--- config.mk ---
export PLATFORM = ihp-sg13g2
export DESIGN_NAME = gb_host_arb_flat
export DESIGN_NICKNAME = d
export VERILOG_FILES = /design/src/rtl/gb_host_arb_pkg.sv /design/src/rtl/gb_host_arb_if.sv /design/src/rtl/gb_host_arb_rr_arb2.sv /design/src/rtl/gb_host_arb.sv /design/src/flat_wrapper.sv
export SDC_FILE = /design/constraint.sdc
export NUM_CORES = 1
export LEC_CHECK = 0
export BUFFER_PORTS_ARGS = -buffer_cell sg13g2_buf_1
export CAP_MARGIN = 40
export CORE_MARGIN = 17
export CORE_UTILIZATION = 51
export DETAILED_ROUTE_END_ITERATION = 10
export PLACE_DENSITY = 0.83
export SLEW_MARGIN = 25
export SYNTH_ARGS = -nofsm -noshare
export SYNTH_HDL_FRONTEND = slang
export SYNTH_HIERARCHICAL = 1
export SYNTH_SLANG_ARGS = --single-unit
--- constraint.sdc ---
create_clock -name clk -period 1.4 [get_ports clk]
set_clock_uncertainty 0.1 [all_clocks]
set_input_delay 0.14 -clock clk [delete_from_list [all_inputs] [get_ports clk]]
set_output_delay 0.14 -clock clk [all_outputs]
set_load 0.005 [all_outputs]
--- src/rtl/gb_host_arb_pkg.sv ---
// Shared types for the ghostbus host arbiter: FSM states, grant encoding
// and the read-latency counter width.
package gb_host_arb_pkg;

  localparam int CNT_W      = 4;
  localparam int RD_LAT_MAX = 15;

  typedef enum logic [1:0] {
    ST_IDLE  = 2'd0,
    ST_ISSUE = 2'd1,
    ST_WAIT  = 2'd2,
    ST_RESP  = 2'd3
  } state_t;

  typedef enum logic {
    GNT_A = 1'b0,
    GNT_B = 1'b1
  } gnt_t;

  function automatic gnt_t gnt_other(input gnt_t g);
    return (g == GNT_A) ? GNT_B : GNT_A;
  endfunction

endpackage

--- src/rtl/gb_host_arb_if.sv ---
// Requester A/B handshake signals plus the ghostbus host port.
// slave = arbiter view, master = requesters and the decoded bus tree.
interface gb_host_arb_if #(
  parameter int AW = 24,
  parameter int DW = 32
) ();
  logic          a_req, a_we, a_re;
  logic [AW-1:0] a_addr;
  logic [DW-1:0] a_wdata;
  logic          a_ack, a_rvalid;
  logic [DW-1:0] a_rdata;

  logic          b_req, b_we, b_re;
  logic [AW-1:0] b_addr;
  logic [DW-1:0] b_wdata;
  logic          b_ack, b_rvalid;
  logic [DW-1:0] b_rdata;

  logic [AW-1:0] gb_addr;
  logic [DW-1:0] gb_wdata;
  logic          gb_we, gb_re;
  logic [DW-1:0] gb_rdata;

  modport slave (
    input  a_req, a_we, a_re, a_addr, a_wdata,
    output a_ack, a_rvalid, a_rdata,
    input  b_req, b_we, b_re, b_addr, b_wdata,
    output b_ack, b_rvalid, b_rdata,
    output gb_addr, gb_wdata, gb_we, gb_re,
    input  gb_rdata
  );

  modport master (
    output a_req, a_we, a_re, a_addr, a_wdata,
    input  a_ack, a_rvalid, a_rdata,
    output b_req, b_we, b_re, b_addr, b_wdata,
    input  b_ack, b_rvalid, b_rdata,
    input  gb_addr, gb_wdata, gb_we, gb_re,
    output gb_rdata
  );
endinterface

--- src/rtl/gb_host_arb_rr_arb2.sv ---
// Two-way round-robin picker; owns the priority pointer.
// Latency: combinational pick, pointer moves on the advance edge.
// Backpressure: none; the pointer only moves when both sides contend.
module rr_arb2
  import gb_host_arb_pkg::*;
(
  input  logic       clk,
  input  logic       rst,
  input  logic [1:0] req,
  input  logic       advance,
  output gnt_t       gnt,
  output logic       valid
);

  gnt_t ptr;

  always_comb begin
    valid = |req;
    if (req == 2'b11) gnt = ptr;
    else if (req[1])  gnt = GNT_B;
    else              gnt = GNT_A;
  end

  // A lone requester does not consume its turn.
  always_ff @(posedge clk) begin
    if (rst)                         ptr <= GNT_A;
    else if (advance && req == 2'b11) ptr <= gnt_other(gnt);
  end

endmodule

--- src/rtl/gb_host_arb.sv ---
// Serialises single-word ghostbus transactions from two host bridges.
// Latency: ack one cycle after grant; rvalid RD_LAT+1 cycles after gb_re.
// Backpressure: requester holds req until ack; one transaction in flight.
module gb_host_arb
  import gb_host_arb_pkg::*;
#(
  parameter int AW     = 24,
  parameter int DW     = 32,
  parameter int RD_LAT = 2
) (
  input  logic         clk,
  input  logic         rst,
  gb_host_arb_if.slave bus
);

  state_t           state;
  gnt_t             gnt_q, pick;
  logic             pick_vld;
  logic             op_re;
  logic [CNT_W-1:0] cnt;

  logic [AW-1:0] addr_q;
  logic [DW-1:0] wdata_q;
  logic          we_q, re_q;
  logic          a_ack_q, b_ack_q, a_rvalid_q, b_rvalid_q;
  logic [DW-1:0] a_rdata_q, b_rdata_q;

  logic          sel_we, sel_re;
  logic [AW-1:0] sel_addr;
  logic [DW-1:0] sel_wdata;

  rr_arb2 u_rr (
    .clk     (clk),
    .rst     (rst),
    .req     ({bus.b_req, bus.a_req}),
    .advance (state == ST_IDLE),
    .gnt     (pick),
    .valid   (pick_vld)
  );

  assign sel_we    = (pick == GNT_B) ? bus.b_we    : bus.a_we;
  assign sel_re    = (pick == GNT_B) ? bus.b_re    : bus.a_re;
  assign sel_addr  = (pick == GNT_B) ? bus.b_addr  : bus.a_addr;
  assign sel_wdata = (pick == GNT_B) ? bus.b_wdata : bus.a_wdata;

  always_ff @(posedge clk) begin
    if (rst) begin
      state      <= ST_IDLE;
      gnt_q      <= GNT_A;
      op_re      <= 1'b0;
      cnt        <= '0;
      addr_q     <= '0;
      wdata_q    <= '0;
      we_q       <= 1'b0;
      re_q       <= 1'b0;
      a_ack_q    <= 1'b0;
      b_ack_q    <= 1'b0;
      a_rvalid_q <= 1'b0;
      b_rvalid_q <= 1'b0;
      a_rdata_q  <= '0;
      b_rdata_q  <= '0;
    end else begin
      we_q       <= 1'b0;
      re_q       <= 1'b0;
      a_ack_q    <= 1'b0;
      b_ack_q    <= 1'b0;
      a_rvalid_q <= 1'b0;
      b_rvalid_q <= 1'b0;
      case (state)
        // Strobes and ack are loaded here so they are live for exactly the ISSUE cycle.
        ST_IDLE: begin
          if (pick_vld) begin
            gnt_q   <= pick;
            addr_q  <= sel_addr;
            wdata_q <= sel_wdata;
            we_q    <= sel_we;
            re_q    <= sel_re & ~sel_we;
            op_re   <= sel_re & ~sel_we;
            a_ack_q <= (pick == GNT_A);
            b_ack_q <= (pick == GNT_B);
            state   <= ST_ISSUE;
          end
        end
        ST_ISSUE: begin
          if (op_re) begin
            cnt   <= CNT_W'(RD_LAT - 1);
            state <= ST_WAIT;
          end else begin
            state <= ST_IDLE;
          end
        end
        ST_WAIT: begin
          if (cnt == '0) begin
            if (gnt_q == GNT_A) begin
              a_rdata_q  <= bus.gb_rdata;
              a_rvalid_q <= 1'b1;
            end else begin
              b_rdata_q  <= bus.gb_rdata;
              b_rvalid_q <= 1'b1;
            end
            state <= ST_RESP;
          end else begin
            cnt <= cnt - 1'b1;
          end
        end
        ST_RESP: state <= ST_IDLE;
        default: state <= ST_IDLE;
      endcase
    end
  end

  assign bus.gb_addr  = addr_q;
  assign bus.gb_wdata = wdata_q;
  assign bus.gb_we    = we_q;
  assign bus.gb_re    = re_q;
  assign bus.a_ack    = a_ack_q;
  assign bus.b_ack    = b_ack_q;
  assign bus.a_rvalid = a_rvalid_q;
  assign bus.b_rvalid = b_rvalid_q;
  assign bus.a_rdata  = a_rdata_q;
  assign bus.b_rdata  = b_rdata_q;

endmodule

--- src/flat_wrapper.sv ---
// flat-port wrapper written by rule: the top's interface ports become plain ports
module gb_host_arb_flat import gb_host_arb_pkg::*;
#(
  parameter int AW     = 24,
  parameter int DW     = 32,
  parameter int RD_LAT = 2
)
  (clk, rst, bus_a_req, bus_a_we, bus_a_re, bus_a_addr, bus_a_wdata, bus_a_ack, bus_a_rvalid, bus_a_rdata, bus_b_req, bus_b_we, bus_b_re, bus_b_addr, bus_b_wdata, bus_b_ack, bus_b_rvalid, bus_b_rdata, bus_gb_addr, bus_gb_wdata, bus_gb_we, bus_gb_re, bus_gb_rdata);
  gb_host_arb_if #(.AW(AW), .DW(DW)) bus_i ();
  input  logic clk;
  input  logic rst;
  input wire logic [$bits(bus_i.a_req)-1:0] bus_a_req;
  input wire logic [$bits(bus_i.a_we)-1:0] bus_a_we;
  input wire logic [$bits(bus_i.a_re)-1:0] bus_a_re;
  input wire logic [$bits(bus_i.a_addr)-1:0] bus_a_addr;
  input wire logic [$bits(bus_i.a_wdata)-1:0] bus_a_wdata;
  output wire logic [$bits(bus_i.a_ack)-1:0] bus_a_ack;
  output wire logic [$bits(bus_i.a_rvalid)-1:0] bus_a_rvalid;
  output wire logic [$bits(bus_i.a_rdata)-1:0] bus_a_rdata;
  input wire logic [$bits(bus_i.b_req)-1:0] bus_b_req;
  input wire logic [$bits(bus_i.b_we)-1:0] bus_b_we;
  input wire logic [$bits(bus_i.b_re)-1:0] bus_b_re;
  input wire logic [$bits(bus_i.b_addr)-1:0] bus_b_addr;
  input wire logic [$bits(bus_i.b_wdata)-1:0] bus_b_wdata;
  output wire logic [$bits(bus_i.b_ack)-1:0] bus_b_ack;
  output wire logic [$bits(bus_i.b_rvalid)-1:0] bus_b_rvalid;
  output wire logic [$bits(bus_i.b_rdata)-1:0] bus_b_rdata;
  output wire logic [$bits(bus_i.gb_addr)-1:0] bus_gb_addr;
  output wire logic [$bits(bus_i.gb_wdata)-1:0] bus_gb_wdata;
  output wire logic [$bits(bus_i.gb_we)-1:0] bus_gb_we;
  output wire logic [$bits(bus_i.gb_re)-1:0] bus_gb_re;
  input wire logic [$bits(bus_i.gb_rdata)-1:0] bus_gb_rdata;
  assign bus_i.a_req = bus_a_req;
  assign bus_i.a_we = bus_a_we;
  assign bus_i.a_re = bus_a_re;
  assign bus_i.a_addr = bus_a_addr;
  assign bus_i.a_wdata = bus_a_wdata;
  assign bus_a_ack = bus_i.a_ack;
  assign bus_a_rvalid = bus_i.a_rvalid;
  assign bus_a_rdata = bus_i.a_rdata;
  assign bus_i.b_req = bus_b_req;
  assign bus_i.b_we = bus_b_we;
  assign bus_i.b_re = bus_b_re;
  assign bus_i.b_addr = bus_b_addr;
  assign bus_i.b_wdata = bus_b_wdata;
  assign bus_b_ack = bus_i.b_ack;
  assign bus_b_rvalid = bus_i.b_rvalid;
  assign bus_b_rdata = bus_i.b_rdata;
  assign bus_gb_addr = bus_i.gb_addr;
  assign bus_gb_wdata = bus_i.gb_wdata;
  assign bus_gb_we = bus_i.gb_we;
  assign bus_gb_re = bus_i.gb_re;
  assign bus_i.gb_rdata = bus_gb_rdata;
  gb_host_arb #(.AW(AW), .DW(DW), .RD_LAT(RD_LAT)) u_core (.clk(clk), .rst(rst), .bus(bus_i));
endmodule
==> summary.txt, run 1 <==
Routing
  – Remaining DRCs: 0
  – Vias per inst: 5.63
  – Vias: 7376
  – Routed len/inst: 28.9 um
  – Antenna Violating Nets Remaining: 0
  – First-pass iteration count of the detailed router: 4
  – DR WL Metal4: 3330 um
  – Metal2 wire length: 19500 um
  – Drt total wl: 37900 um
  – Metal3 wire len: 14900 um
  – Drt initial violations: 524

Power and ir drop
  – Switching part of the total: 18.4%
  – Max rail drop VDD: 10.1 mV
  – Power share of the clock group: 41.5%
  – Static leakage: 438 nW
  – Comb power frac: 10.7%
  – Internal Power: 0.00953 W
  – Total Power: 0.0117 W
  – Sequential share of power: 47.9%
  – PwrDens: 611 nW/um^2
  – Sw Pwr: 0.00214 W

Cells and area
  – Final non-filler cell area: 19100 um^2
  – Fin nets: 1458
  – Most frequent cells in the layout: 330 x buf_1, 151 x dlygate4sd3_1, 135 x dfrbpq_1, 135 x tiehi, 118 x nor2_1
  – Most common cell after layout, fill and taps aside: buf_1
  – Share of cells above drive strength 1: 11.2%
  – Ant. Diodes: 0
  – Area growth syn-to-layout: 58.8%

Critical path
  – Reg2reg setup slack: 40 ps
  – Setup Crit Path Kind: in -> reg
  – Crit path buffers/inverters: 4
  – Critical path's slowest cell: dlygate4sd3_1
  – CP Launch Type: input pin
  – Worst-path fanout max: 8
  – R2R depth: 7
  – Worst EP required: 1540 ps
  – Crit. End Element: flop
  – Crit path max-delay family: buffers and inverters
  – CP arrival: 1530 ps
  – Cells along the critical path: dlygate4sd3_1 > buf_1 > nand2b_1 > and2_2 > buf_8 > mux2_1 > dlygate4sd3_1 > nor2_2 > nor3_1
  – Biggest cell delay along the critical path: 400 ps
  – RR Endpoint: u_core/bus.gb_wdata[8]
  – CP most frequent cell: dlygate4sd3_1
  – Worst reg2reg startpoint: u_core/u_rr/ptr

Run status
  – Run status: finished, violations left
  – Failing checks: fanout limit

Clocking
  – H-tree Lvls: 5
  – Worst skew pair latency: 360 ps
  – Total CTS buffers: 49
  – Sink Count: 135
  – CTS tree: built
  – Max clock buf depth: 3
  – Clk root buf: buf_8
  – Clock slew at the register clock pins of the worst setup and hold paths: 30 ps
  – Setup repair bufs after CTS: 0

STA
  – Slew headroom: 90.5%
  – Worst Tran Pin Value: 237 ps
  – Fin crit share: 99.8%
  – Max Freq: 716 MHz
  – Pins over their fanout limit: 1
  – Setup WS post-layout: 3.36 ps
  – Final setup viols: 0
  – Setup repair after global routing missed its margin: yes
  – Hold violation count in the final report: 0
  – Tmin final: 1400 ps
  – Final slew viol count: 0

Min path
  – HP Class: in -> reg
  – Hold Path End: u_core/state[0]
  – Hold Startpoint: bus_b_req
  – Hold Path Stages: 5

Floorplan
  – Die Span X: 188 um
  – Die height: 188 um
  – Ports: 278
  – Die ar.: 35200 um^2
  – Core region area: 23200 um^2
  – N_taps: 0
  – Row count: 40
  – Initial Util: 51.9%

Synth
  – Flops & latches, synth: 135
  – Cells after Synth: 669
  – Seq/Total Area, Yosys: 55.0%
  – Yosys synthesis warning count: 5
  – Mapped Avg Cell Area: 18.0 um^2
  – Area leader, netlist: dfrbpq_1
  – Area contributors post-synth: dfrbpq_1 55%, mux2_1 8.6%, nor2_1 7.2%
  – Post-synth top area share: 55.0%
  – Cell area after synthesis: 12000 um^2
  – Yosys cell types: 31

GRT
  – Vias in the first global route: 7372
  – Largest net degree at the start of global routing: 17
  – All-layer global routing usage: 14.2%
  – First-pass GRT wire length: 56100 um
  – GRT overflow: 0
  – Initial antenna violation count: 0

Run
  – Max-Cap Viols: 0

Place
  – GPL Wtd Cong: 0.607
  – Placed inst area: 15100 um^2
  – PortBufs: 277
  – Pre-CTS setup slack: 117 ps
  – DP HPWL: 21800 um
[power by group through the flow]
stage	Combinational (W)	Sequential, W	Clock [W]
after global routing	0.00134	0.00560	0.00507
after global placement	0.000862	0.00561	0
after floorplan	0.000522	0.00560	0
after detailed placement	0.000874	0.00562	0
final	0.00125	0.00559	0.00484
after CTS	0.00113	0.00558	0.00483
[worst max path at each step]
stage,start,slack (ps),cells after the start,to
final,bus_a_req,3,9,u_core/bus.gb_wdata[8]
after global routing,bus_a_req,-30,9,u_core/bus.gb_wdata[8]
after CTS,bus_a_req,50,9,u_core/bus.gb_wdata[8]
after detailed placement,u_core/state[1],120,6,u_core/bus.gb_wdata[11]
after global placement,u_core/state[0],130,6,u_core/bus.gb_wdata[12]
after floorplan,u_core/cnt[0],230,6,u_core/bus.a_rdata[11]
[through the flow]
step | hold WS (ps) | cells | setup TNS (ps) | utilization, %
2_1_floorplan | 139 | 802 | 0 | -
3_3_place_gp | 175 | 1104 | 0 | 65.1
3_5_place_dp | 181 | 1104 | 0 | 65.1
4_1_cts | 73.0 | 1311 | 0 | 82.4
5_1_grt | 102 | 1311 | -31.2 | 82.5
6_report | 92.9 | 1311 | 0 | 82.5
[kinds of logic (layout without fill, tap and decap cells)]
logic type | after synthesis | count (layout) | synth area share, %
compound gates | 78 | 78 | 7.27
other cells | 2 | 135 | 0.121
mux | 57 | 57 | 8.60
flops | 135 | 135 | 55.0
simple gates | 337 | 337 | 23.0
buf+inv | 60 | 569 | 6.01
[sequential cells by signal, indices dropped and copies added, names as in the netlist, 2 cells and up]
register,cells
u_core/bus.a_rdata,32
u_core/bus.b_rdata,32
u_core/cnt,4
u_core/bus.gb_wdata,32
u_core/bus.gb_addr,24
u_core/state,2
[repair_timing]
action                     4_1_cts  5_1_grt
setup endpoints to repair        0       14
hold endpoints to repair       124        0
gates resized for setup          0        6
hold buffers                   151        0
[final cells by class]
class | count | area (um^2)
sequential | 135 | 6610
timing repair buffer | 510 | 5260
multi-input combinational | 472 | 4680
fill | 791 | 4060
clock buffer | 49 | 1500
tie | 135 | 980
clock inverter | 7 | 38.1
inverter | 3 | 18.1
[worst register-to-register path, stage by stage, from the launching register on]
cell,delay [ps]
dfrbpq_1,190
nand2b_1,80
and2_2,120
buf_8,90
mux2_1,160
dlygate4sd3_1,400
nor2_2,70
nor3_1,40
[synth_stat cells, drive strengths merged]
cell type / instances
dfrbpq: 135
nand2: 133
nor2: 119
a21oi: 71
nor3: 62
buf: 57
mux2: 57
nor2b: 5
o21ai: 5
and2: 4
inv: 3
a22oi: 2
nand2b: 2
nand3: 2
nand3b: 2
nor4: 2
or2: 2
or4: 2
tiehi: 2
and3: 1
or3: 1
[per-layer routing]
layer | share of wire (%) | global-route usage, % | up-vias
Metal5 | 0.40 | 0.186 | -
Metal4 | 8.8 | 2.16 | 14
Metal3 | 39 | 19.7 | 435
Metal2 | 51 | 37.1 | 3466
Metal1 | - | - | 3461
(Power assumes the default switching activity.)
==> run 2: changes to the inputs <==
--- a/config.mk
+++ b/config.mk
@@ -8,9 +8,8 @@
 export BUFFER_PORTS_ARGS = -buffer_cell sg13g2_buf_1
 export CAP_MARGIN = 40
 export CORE_MARGIN = 17
-export CORE_UTILIZATION = 51
+export CORE_UTILIZATION = 30
 export DETAILED_ROUTE_END_ITERATION = 10
-export PLACE_DENSITY = 0.83
 export SLEW_MARGIN = 25
 export SYNTH_ARGS = -nofsm -noshare
 export SYNTH_HDL_FRONTEND = slang
==> run 2 against run 1 <==
Final area rose by 0.30%; die area rose by 56%; utilization fell by 34 points; combinational power barely moved; power fell by 0.60%; the flow still finishes with violations (fanout limit); clock power fell by 0.8%; final cell count barely moved.
==> summary.txt, run 2 (synthesis results as in run 1) <==
Run status
  – Run status: finished, violations left (unchanged)
  – Failing checks: fanout limit (unchanged)

Critical path
  – Worst-path fanout max: 8 (unchanged)
  – Crit path buffers/inverters: 2 (was 4)
  – Cells along the critical path: nand2b_1 > and2_1 > buf_8 > buf_4 > mux2_1 > nor2_1 > nor3_1 (was dlygate4sd3_1 > buf_1 > nand2b_1 > and2_2 > buf_8 > mux2_1 > dlygate4sd3_1 > nor2_2 > nor3_1)
  – Critical path's slowest cell: and2_1 (was dlygate4sd3_1)
  – Crit path max-delay family: simple AND/OR/NAND/NOR gates (was buffers and inverters)
  – Biggest cell delay along the critical path: 230 ps (was 400 ps)
  – Crit. End Element: flop (unchanged)
  – Setup Crit Path Kind: reg -> reg (was in -> reg)
  – Worst EP required: 1540 ps (about the same)
  – CP Launch Type: flop (was input pin)
  – CP arrival: 1450 ps (was 1530 ps)

STA
  – Pins over their fanout limit: 1 (unchanged)
  – Tmin final: 1310 ps (was 1400 ps)
  – Fin crit share: 93.7% (was 99.8%)
  – Worst Tran Pin Value: 282 ps (was 237 ps)
  – Max Freq: 762 MHz (was 716 MHz)
  – Slew headroom: 88.7% (was 90.5%)
  – Setup_tns: 0 ps (unchanged)
  – Final slew viol count: 0 (unchanged)
  – Hold violation count in the final report: 0 (unchanged)
  – Setup repair after global routing missed its margin: no (was yes)
  – Final setup viols: 0 (unchanged)

GRT
  – Largest net degree at the start of global routing: 17 (unchanged)
  – GRT overflow: 0 (unchanged)
  – Initial antenna violation count: 0 (unchanged)
  – All-layer global routing usage: 8.47% (was 14.2%)
  – Vias in the first global route: 7080 (was 7372)
  – First-pass GRT wire length: 52400 um (was 56100 um)

Cells and area
  – Most frequent cells in the layout: 326 x buf_1, 150 x dlygate4sd3_1, 135 x dfrbpq_1, 135 x tiehi, 119 x nor2_1 (was 330 x buf_1, 151 x dlygate4sd3_1, 135 x dfrbpq_1, 135 x tiehi, 118 x nor2_1)
  – Register Area: 6610 um^2 (unchanged)
  – Share of cells above drive strength 1: 11.4% (was 11.2%)
  – Fin nets: 1459 (was 1458)
  – Non-Filler Instances: 1312 (was 1311)
  – Ant. Diodes: 0 (unchanged)
  – Fillers: 2187 (was 791)
  – Area of the multi-input gates: 4680 um^2 (about the same)
  – Area growth syn-to-layout: 59.3% (was 58.8%)
  – Most common cell after layout, fill and taps aside: buf_1 (unchanged)

Run
  – Max-Cap Viols: 0 (unchanged)

Clocking
  – CTS tree: built (unchanged)
  – Max clock buf depth: 3 (unchanged)
  – Sink Count: 135 (unchanged)
  – Worst skew pair latency: 360 ps (about the same)
  – Total CTS buffers: 49 (unchanged)
  – Clk root buf: buf_8 (unchanged)
  – H-tree Lvls: 5 (unchanged)
  – Clock slew at the register clock pins of the worst setup and hold paths: 20 ps (was 30 ps)

Power and ir drop
  – Comb power frac: 10.6% (was 10.7%)
  – Power share of the clock group: 41.4% (was 41.5%)
  – Max rail drop VDD: 6.34 mV (was 10.1 mV)
  – Static leakage: 1420 nW (was 438 nW)
  – Switching part of the total: 17.7% (was 18.4%)
  – PwrDens: 606 nW/um^2 (was 611 nW/um^2)
  – Sequential share of power: 48.1% (was 47.9%)
  – Internal Power: 0.00955 W (was 0.00953 W)
  – Sw Pwr: 0.00205 W (was 0.00214 W)

Routing
  – Routed len/inst: 26.7 um (was 28.9 um)
  – Drt initial violations: 337 (was 524)
  – Vias per inst: 5.11 (was 5.63)
  – Drt total wl: 35100 um (was 37900 um)
  – First-pass iteration count of the detailed router: 5 (was 4)
  – Antenna Violating Nets Remaining: 0 (unchanged)
  – Vias: 6701 (was 7376)
  – Remaining DRCs: 0 (unchanged)

Floorplan
  – Core region area: 39200 um^2 (was 23200 um^2)
  – Row count: 52 (was 40)
  – Die Span X: 234 um (was 188 um)
  – Die height: 234 um (was 188 um)
  – N_taps: 0 (unchanged)
  – Initial Util: 30.6% (was 51.9%)
  – Die ar.: 54800 um^2 (was 35200 um^2)
  – Ports: 278 (unchanged)

Place
  – Inst Count DP: 1103 (was 1104)
  – PortBufs: 277 (unchanged)
  – DP HPWL: 23700 um (was 21800 um)
  – GPL Wtd Cong: 0.608 (was 0.607)

Min path
  – HP Class: in -> reg (unchanged)
==> run 2: final cells by class <==
class	instances	share of cell area, %
flip-flops and latches	135	34.5
clock inverters	7	0.199
multi-input cells	472	24.4
repair buffers	511	27.8
tie cells	135	5.12
inverters	3	0.0853
clock buffers	49	7.85
==> run 2: worst paths after layout <==
kind	from	cells after the start	slack, ps	endpoint
max	u_core/u_rr/ptr	7	90	u_core/bus.gb_wdata[9]
min	bus_a_req	5	110	u_core/state[0]
max reg2reg	u_core/u_rr/ptr	7	90	u_core/bus.gb_wdata[9]
min reg2reg	u_core/bus.b_rdata[0]	2	190	u_core/bus.b_rdata[0]
==> run 2: power groups by stage <==
stage               clock network [W]  logic [W]  registers (W)
detailed placement                  0   0.000931        0.00562
global route                  0.00509    0.00134        0.00559
global placement                    0   0.000922        0.00561
floorplan                           0   0.000522        0.00560
CTS                           0.00490    0.00119        0.00558
finish                        0.00480    0.00122        0.00558
==> run 2: per-layer routing <==
metal / global-route usage, % / wire (um)
Metal2: 20.5 / 18000
Metal3: 13.3 / 15400
Metal4: 0.983 / 1660
Metal5: 0 / 0
==> run 2: worst min-delay path: cells and delay by family <==
family | cells | cell delay [ps]
and+or+nand+nor | 3 | 280
buffers and inverters | 1 | 80
AOI/OAI and AO/OA | 1 | 50
==> run 2: metrics by stage <==
stage	instance area (um^2)	power [W]	util, %	hold WS [ps]	worst slack (ps)
6_report	19100	0.0116	48.8	115	88.0
2_1_floorplan	13000	0.00613	-	139	228
4_1_cts	19100	0.0117	48.7	102	80.5
5_1_grt	19100	0.0120	48.8	129	5.95
3_3_place_gp	15100	0.00654	38.6	179	80.7
3_5_place_dp	15100	0.00655	38.6	186	63.8
==> run 2: what timing repair did <==
action | CTS | global route
setup buffers | 0 | 3
hold endpoints to repair | 124 | 0
setup endpoints to repair | 0 | 11
resized for setup | 0 | 1
hold buffers | 150 | 0
==> run 3: changes to the inputs <==
--- a/config.mk
+++ b/config.mk
@@ -10,6 +10,7 @@
 export CORE_MARGIN = 17
 export CORE_UTILIZATION = 30
 export DETAILED_ROUTE_END_ITERATION = 10
+export GPL_TIMING_DRIVEN = 0
 export SLEW_MARGIN = 25
 export SYNTH_ARGS = -nofsm -noshare
 export SYNTH_HDL_FRONTEND = slang
==> run 3 against run 2 <==
Sequential cell count unchanged; hold slack got worse by 73 ps; critical path depth increased by 1; combinational power is 3% higher; the run still ends with fanout limit unresolved; routed wire length grew 3.1%; power rose by 0.46%; non-clock buffer count increased by 22; sequential share of layout area fell by 0.66 points; die area did not move; critical endpoint is now u_core/bus.a_rdata[1]; fmax is 2.3% lower; final area grew 2.0%; utilization rose by 0.96 points.
==> summary.txt, run 3 (synthesis results as in run 1) <==
Run status
  – Run status: finished, violations left (unchanged)
  – Failing checks: fanout limit (unchanged)

Routing
  – Drt initial violations: 373 (was 337)
  – Routed len/inst: 27.1 um (was 26.7 um)
  – Remaining DRCs: 0 (unchanged)
  – Vias per inst: 5.07 (was 5.11)
  – Drt total wl: 36200 um (was 35100 um)
  – Antenna Violating Nets Remaining: 0 (unchanged)
  – Vias: 6762 (was 6701)
  – First-pass iteration count of the detailed router: 5 (unchanged)

Floorplan
  – Die ar.: 54800 um^2 (unchanged)
  – Row count: 52 (unchanged)
  – Core region area: 39200 um^2 (unchanged)
  – Die height: 234 um (unchanged)
  – Ports: 278 (unchanged)
  – Initial Util: 30.6% (unchanged)
  – Die Span X: 234 um (unchanged)
  – N_taps: 0 (unchanged)

STA
  – Max Freq: 745 MHz (was 762 MHz)
  – Tmin final: 1340 ps (was 1310 ps)
  – Final hold slack: 41.5 ps (was 115 ps)
  – Hold violation count in the final report: 0 (unchanged)
  – Slew headroom: 89.4% (was 88.7%)
  – Final setup viols: 0 (unchanged)
  – Pins over their fanout limit: 1 (unchanged)
  – Final slew viol count: 0 (unchanged)
  – Worst Tran Pin Value: 266 ps (was 282 ps)
  – Fin crit share: 95.9% (was 93.7%)

Cells and area
  – Ant. Diodes: 0 (unchanged)
  – Fin nets: 1481 (was 1459)
  – Most frequent cells in the layout: 321 x buf_1, 151 x dlygate4sd3_1, 135 x tiehi, 134 x dfrbpq_1, 119 x nor2_1 (was 326 x buf_1, 150 x dlygate4sd3_1, 135 x dfrbpq_1, 135 x tiehi, 119 x nor2_1)
  – Final non-filler cell area: 19500 um^2 (was 19100 um^2)
  – Area growth syn-to-layout: 62.4% (was 59.3%)
  – Share of cells above drive strength 1: 13.4% (was 11.4%)
  – Non-Filler Instances: 1334 (was 1312)
  – Most common cell after layout, fill and taps aside: buf_1 (unchanged)
  – Fillers: 2194 (was 2187)

Min path
  – HP Class: in -> reg (unchanged)
  – Hold Path End: u_core/bus.a_rvalid (was u_core/state[0])
  – Hold Path Stages: 4 (was 5)
  – Hold Startpoint: rst (was bus_a_req)

Clocking
  – Clk root buf: buf_8 (unchanged)
  – Max clock buf depth: 3 (unchanged)
  – Clock slew at the register clock pins of the worst setup and hold paths: 30 ps (was 20 ps)
  – Sink Count: 135 (unchanged)
  – H-tree Lvls: 5 (unchanged)
  – Worst skew pair latency: 370 ps (was 360 ps)
  – Total CTS buffers: 49 (unchanged)
  – CTS tree: built (unchanged)

GRT
  – Largest net degree at the start of global routing: 17 (unchanged)
  – Vias in the first global route: 7187 (was 7080)
  – Initial antenna violation count: 0 (unchanged)
  – First-pass GRT wire length: 53400 um (was 52400 um)
  – All-layer global routing usage: 8.69% (was 8.47%)
  – GRT overflow: 0 (unchanged)

Critical path
  – RR Endpoint: u_core/bus.a_rdata[1] (was u_core/bus.gb_wdata[9])
  – R2R depth: 8 (was 7)
  – CP arrival: 1480 ps (was 1450 ps)
  – Crit. End Element: flop (unchanged)
  – Setup Crit Path Kind: reg -> reg (unchanged)
  – Worst-path fanout max: 8 (unchanged)
  – Worst reg2reg startpoint: u_core/cnt[0] (was u_core/u_rr/ptr)
  – Critical Path Source: u_core/cnt[0] (was u_core/u_rr/ptr)
  – Worst EP required: 1530 ps (was 1540 ps)
  – Reg2reg setup slack: 60 ps (was 90 ps)
  – CP Launch Type: flop (unchanged)

Place
  – Inst Count DP: 1123 (was 1103)
  – DP HPWL: 24700 um (was 23700 um)
  – PortBufs: 277 (unchanged)
  – Placed inst area: 15300 um^2 (was 15100 um^2)
  – GPL Wtd Cong: 0.601 (was 0.608)

Power and ir drop
  – PwrDens: 597 nW/um^2 (was 606 nW/um^2)
  – Static leakage: 1400 nW (was 1420 nW)
  – Max rail drop VDD: 13.5 mV (was 6.34 mV)

Run
  – Max-Cap Viols: 0 (unchanged)
run 3: cell types whose count changed in the layout (fill, tap and decap cells not counted), sizes merged:
| cell | delta |
|---|---|
| dlygate4sd3 | +1 |
| buf | +21 |
run 3: power by group:
part | internal (W) | total, W | switching, W
clock | 0.00340 | 0.00482 | 0.00142
combinational | 0.000675 | 0.00126 | 0.000590
sequential | 0.00550 | 0.00557 | 0.0000721
total | 0.00957 | 0.0117 | 0.00208
run 3: area by class of cell:
cell class	count	area [um^2]	share of cell area [%]
multi-input cells	472	4690	24.0
inverters	3	16.3	0.0836
repair buffers	477	4960	25.4
clock buffers	49	1500	7.70
flip-flops and latches	135	6620	33.9
plain buffers	56	724	3.71
clock inverters	7	38.1	0.195
tie cells	135	980	5.02
run 3: worst max path at each step:
stage,endpoint,slack (ps),cells past startpoint
after global routing,u_core/bus.gb_addr[9],-10,8
after CTS,u_core/bus.b_ack,2,7
after global placement,u_core/bus.gb_wdata[19],-120,7
final,u_core/bus.a_rdata[1],60,8
after detailed placement,u_core/bus.a_rdata[20],-240,7
after floorplan,u_core/bus.a_rdata[11],230,6
run 3: worst max-delay path, cell delays in order (launching register included):
cell,delay [ps]
dfrbpq_2,190
buf_16,80
or4_1,220
nor3_2,130
buf_8,120
buf_8,80
buf_2,140
nand2_2,90
a21oi_2,60
run 3: stage by stage:
| step | total power [W] | worst slack (ps) | TNS [ps] | util (%) |
|---|---|---|---|---|
| floorplan | 0.00613 | 228 | 0 | - |
| global placement | 0.00650 | -121 | -2150 | 38.2 |
| detailed placement | 0.00656 | -245 | -14050 | 39.0 |
| CTS | 0.0117 | 1.81 | 0 | 49.3 |
| global route | 0.0121 | -14.4 | -14.4 | 49.8 |
| finish | 0.0117 | 57.3 | 0 | 49.8 |
run 3: what timing repair did:
action	4_1_cts	5_1_grt
gates cloned	0	0
endpoints found under the hold margin	124	0
hold buffers	151	0
endpoints found under the setup margin	97	101
gates resized for setup	9	36
setup buffers	2	3
pin swaps	2	3
run 3: per-layer routing:
| metal | GRT usage (%) | wire length [um] |
|---|---|---|
| Metal2 | 21.4 | 19000 |
| Metal3 | 13.4 | 15700 |
| Metal4 | 0.801 | 1450 |
| Metal5 | 0 | 0 |
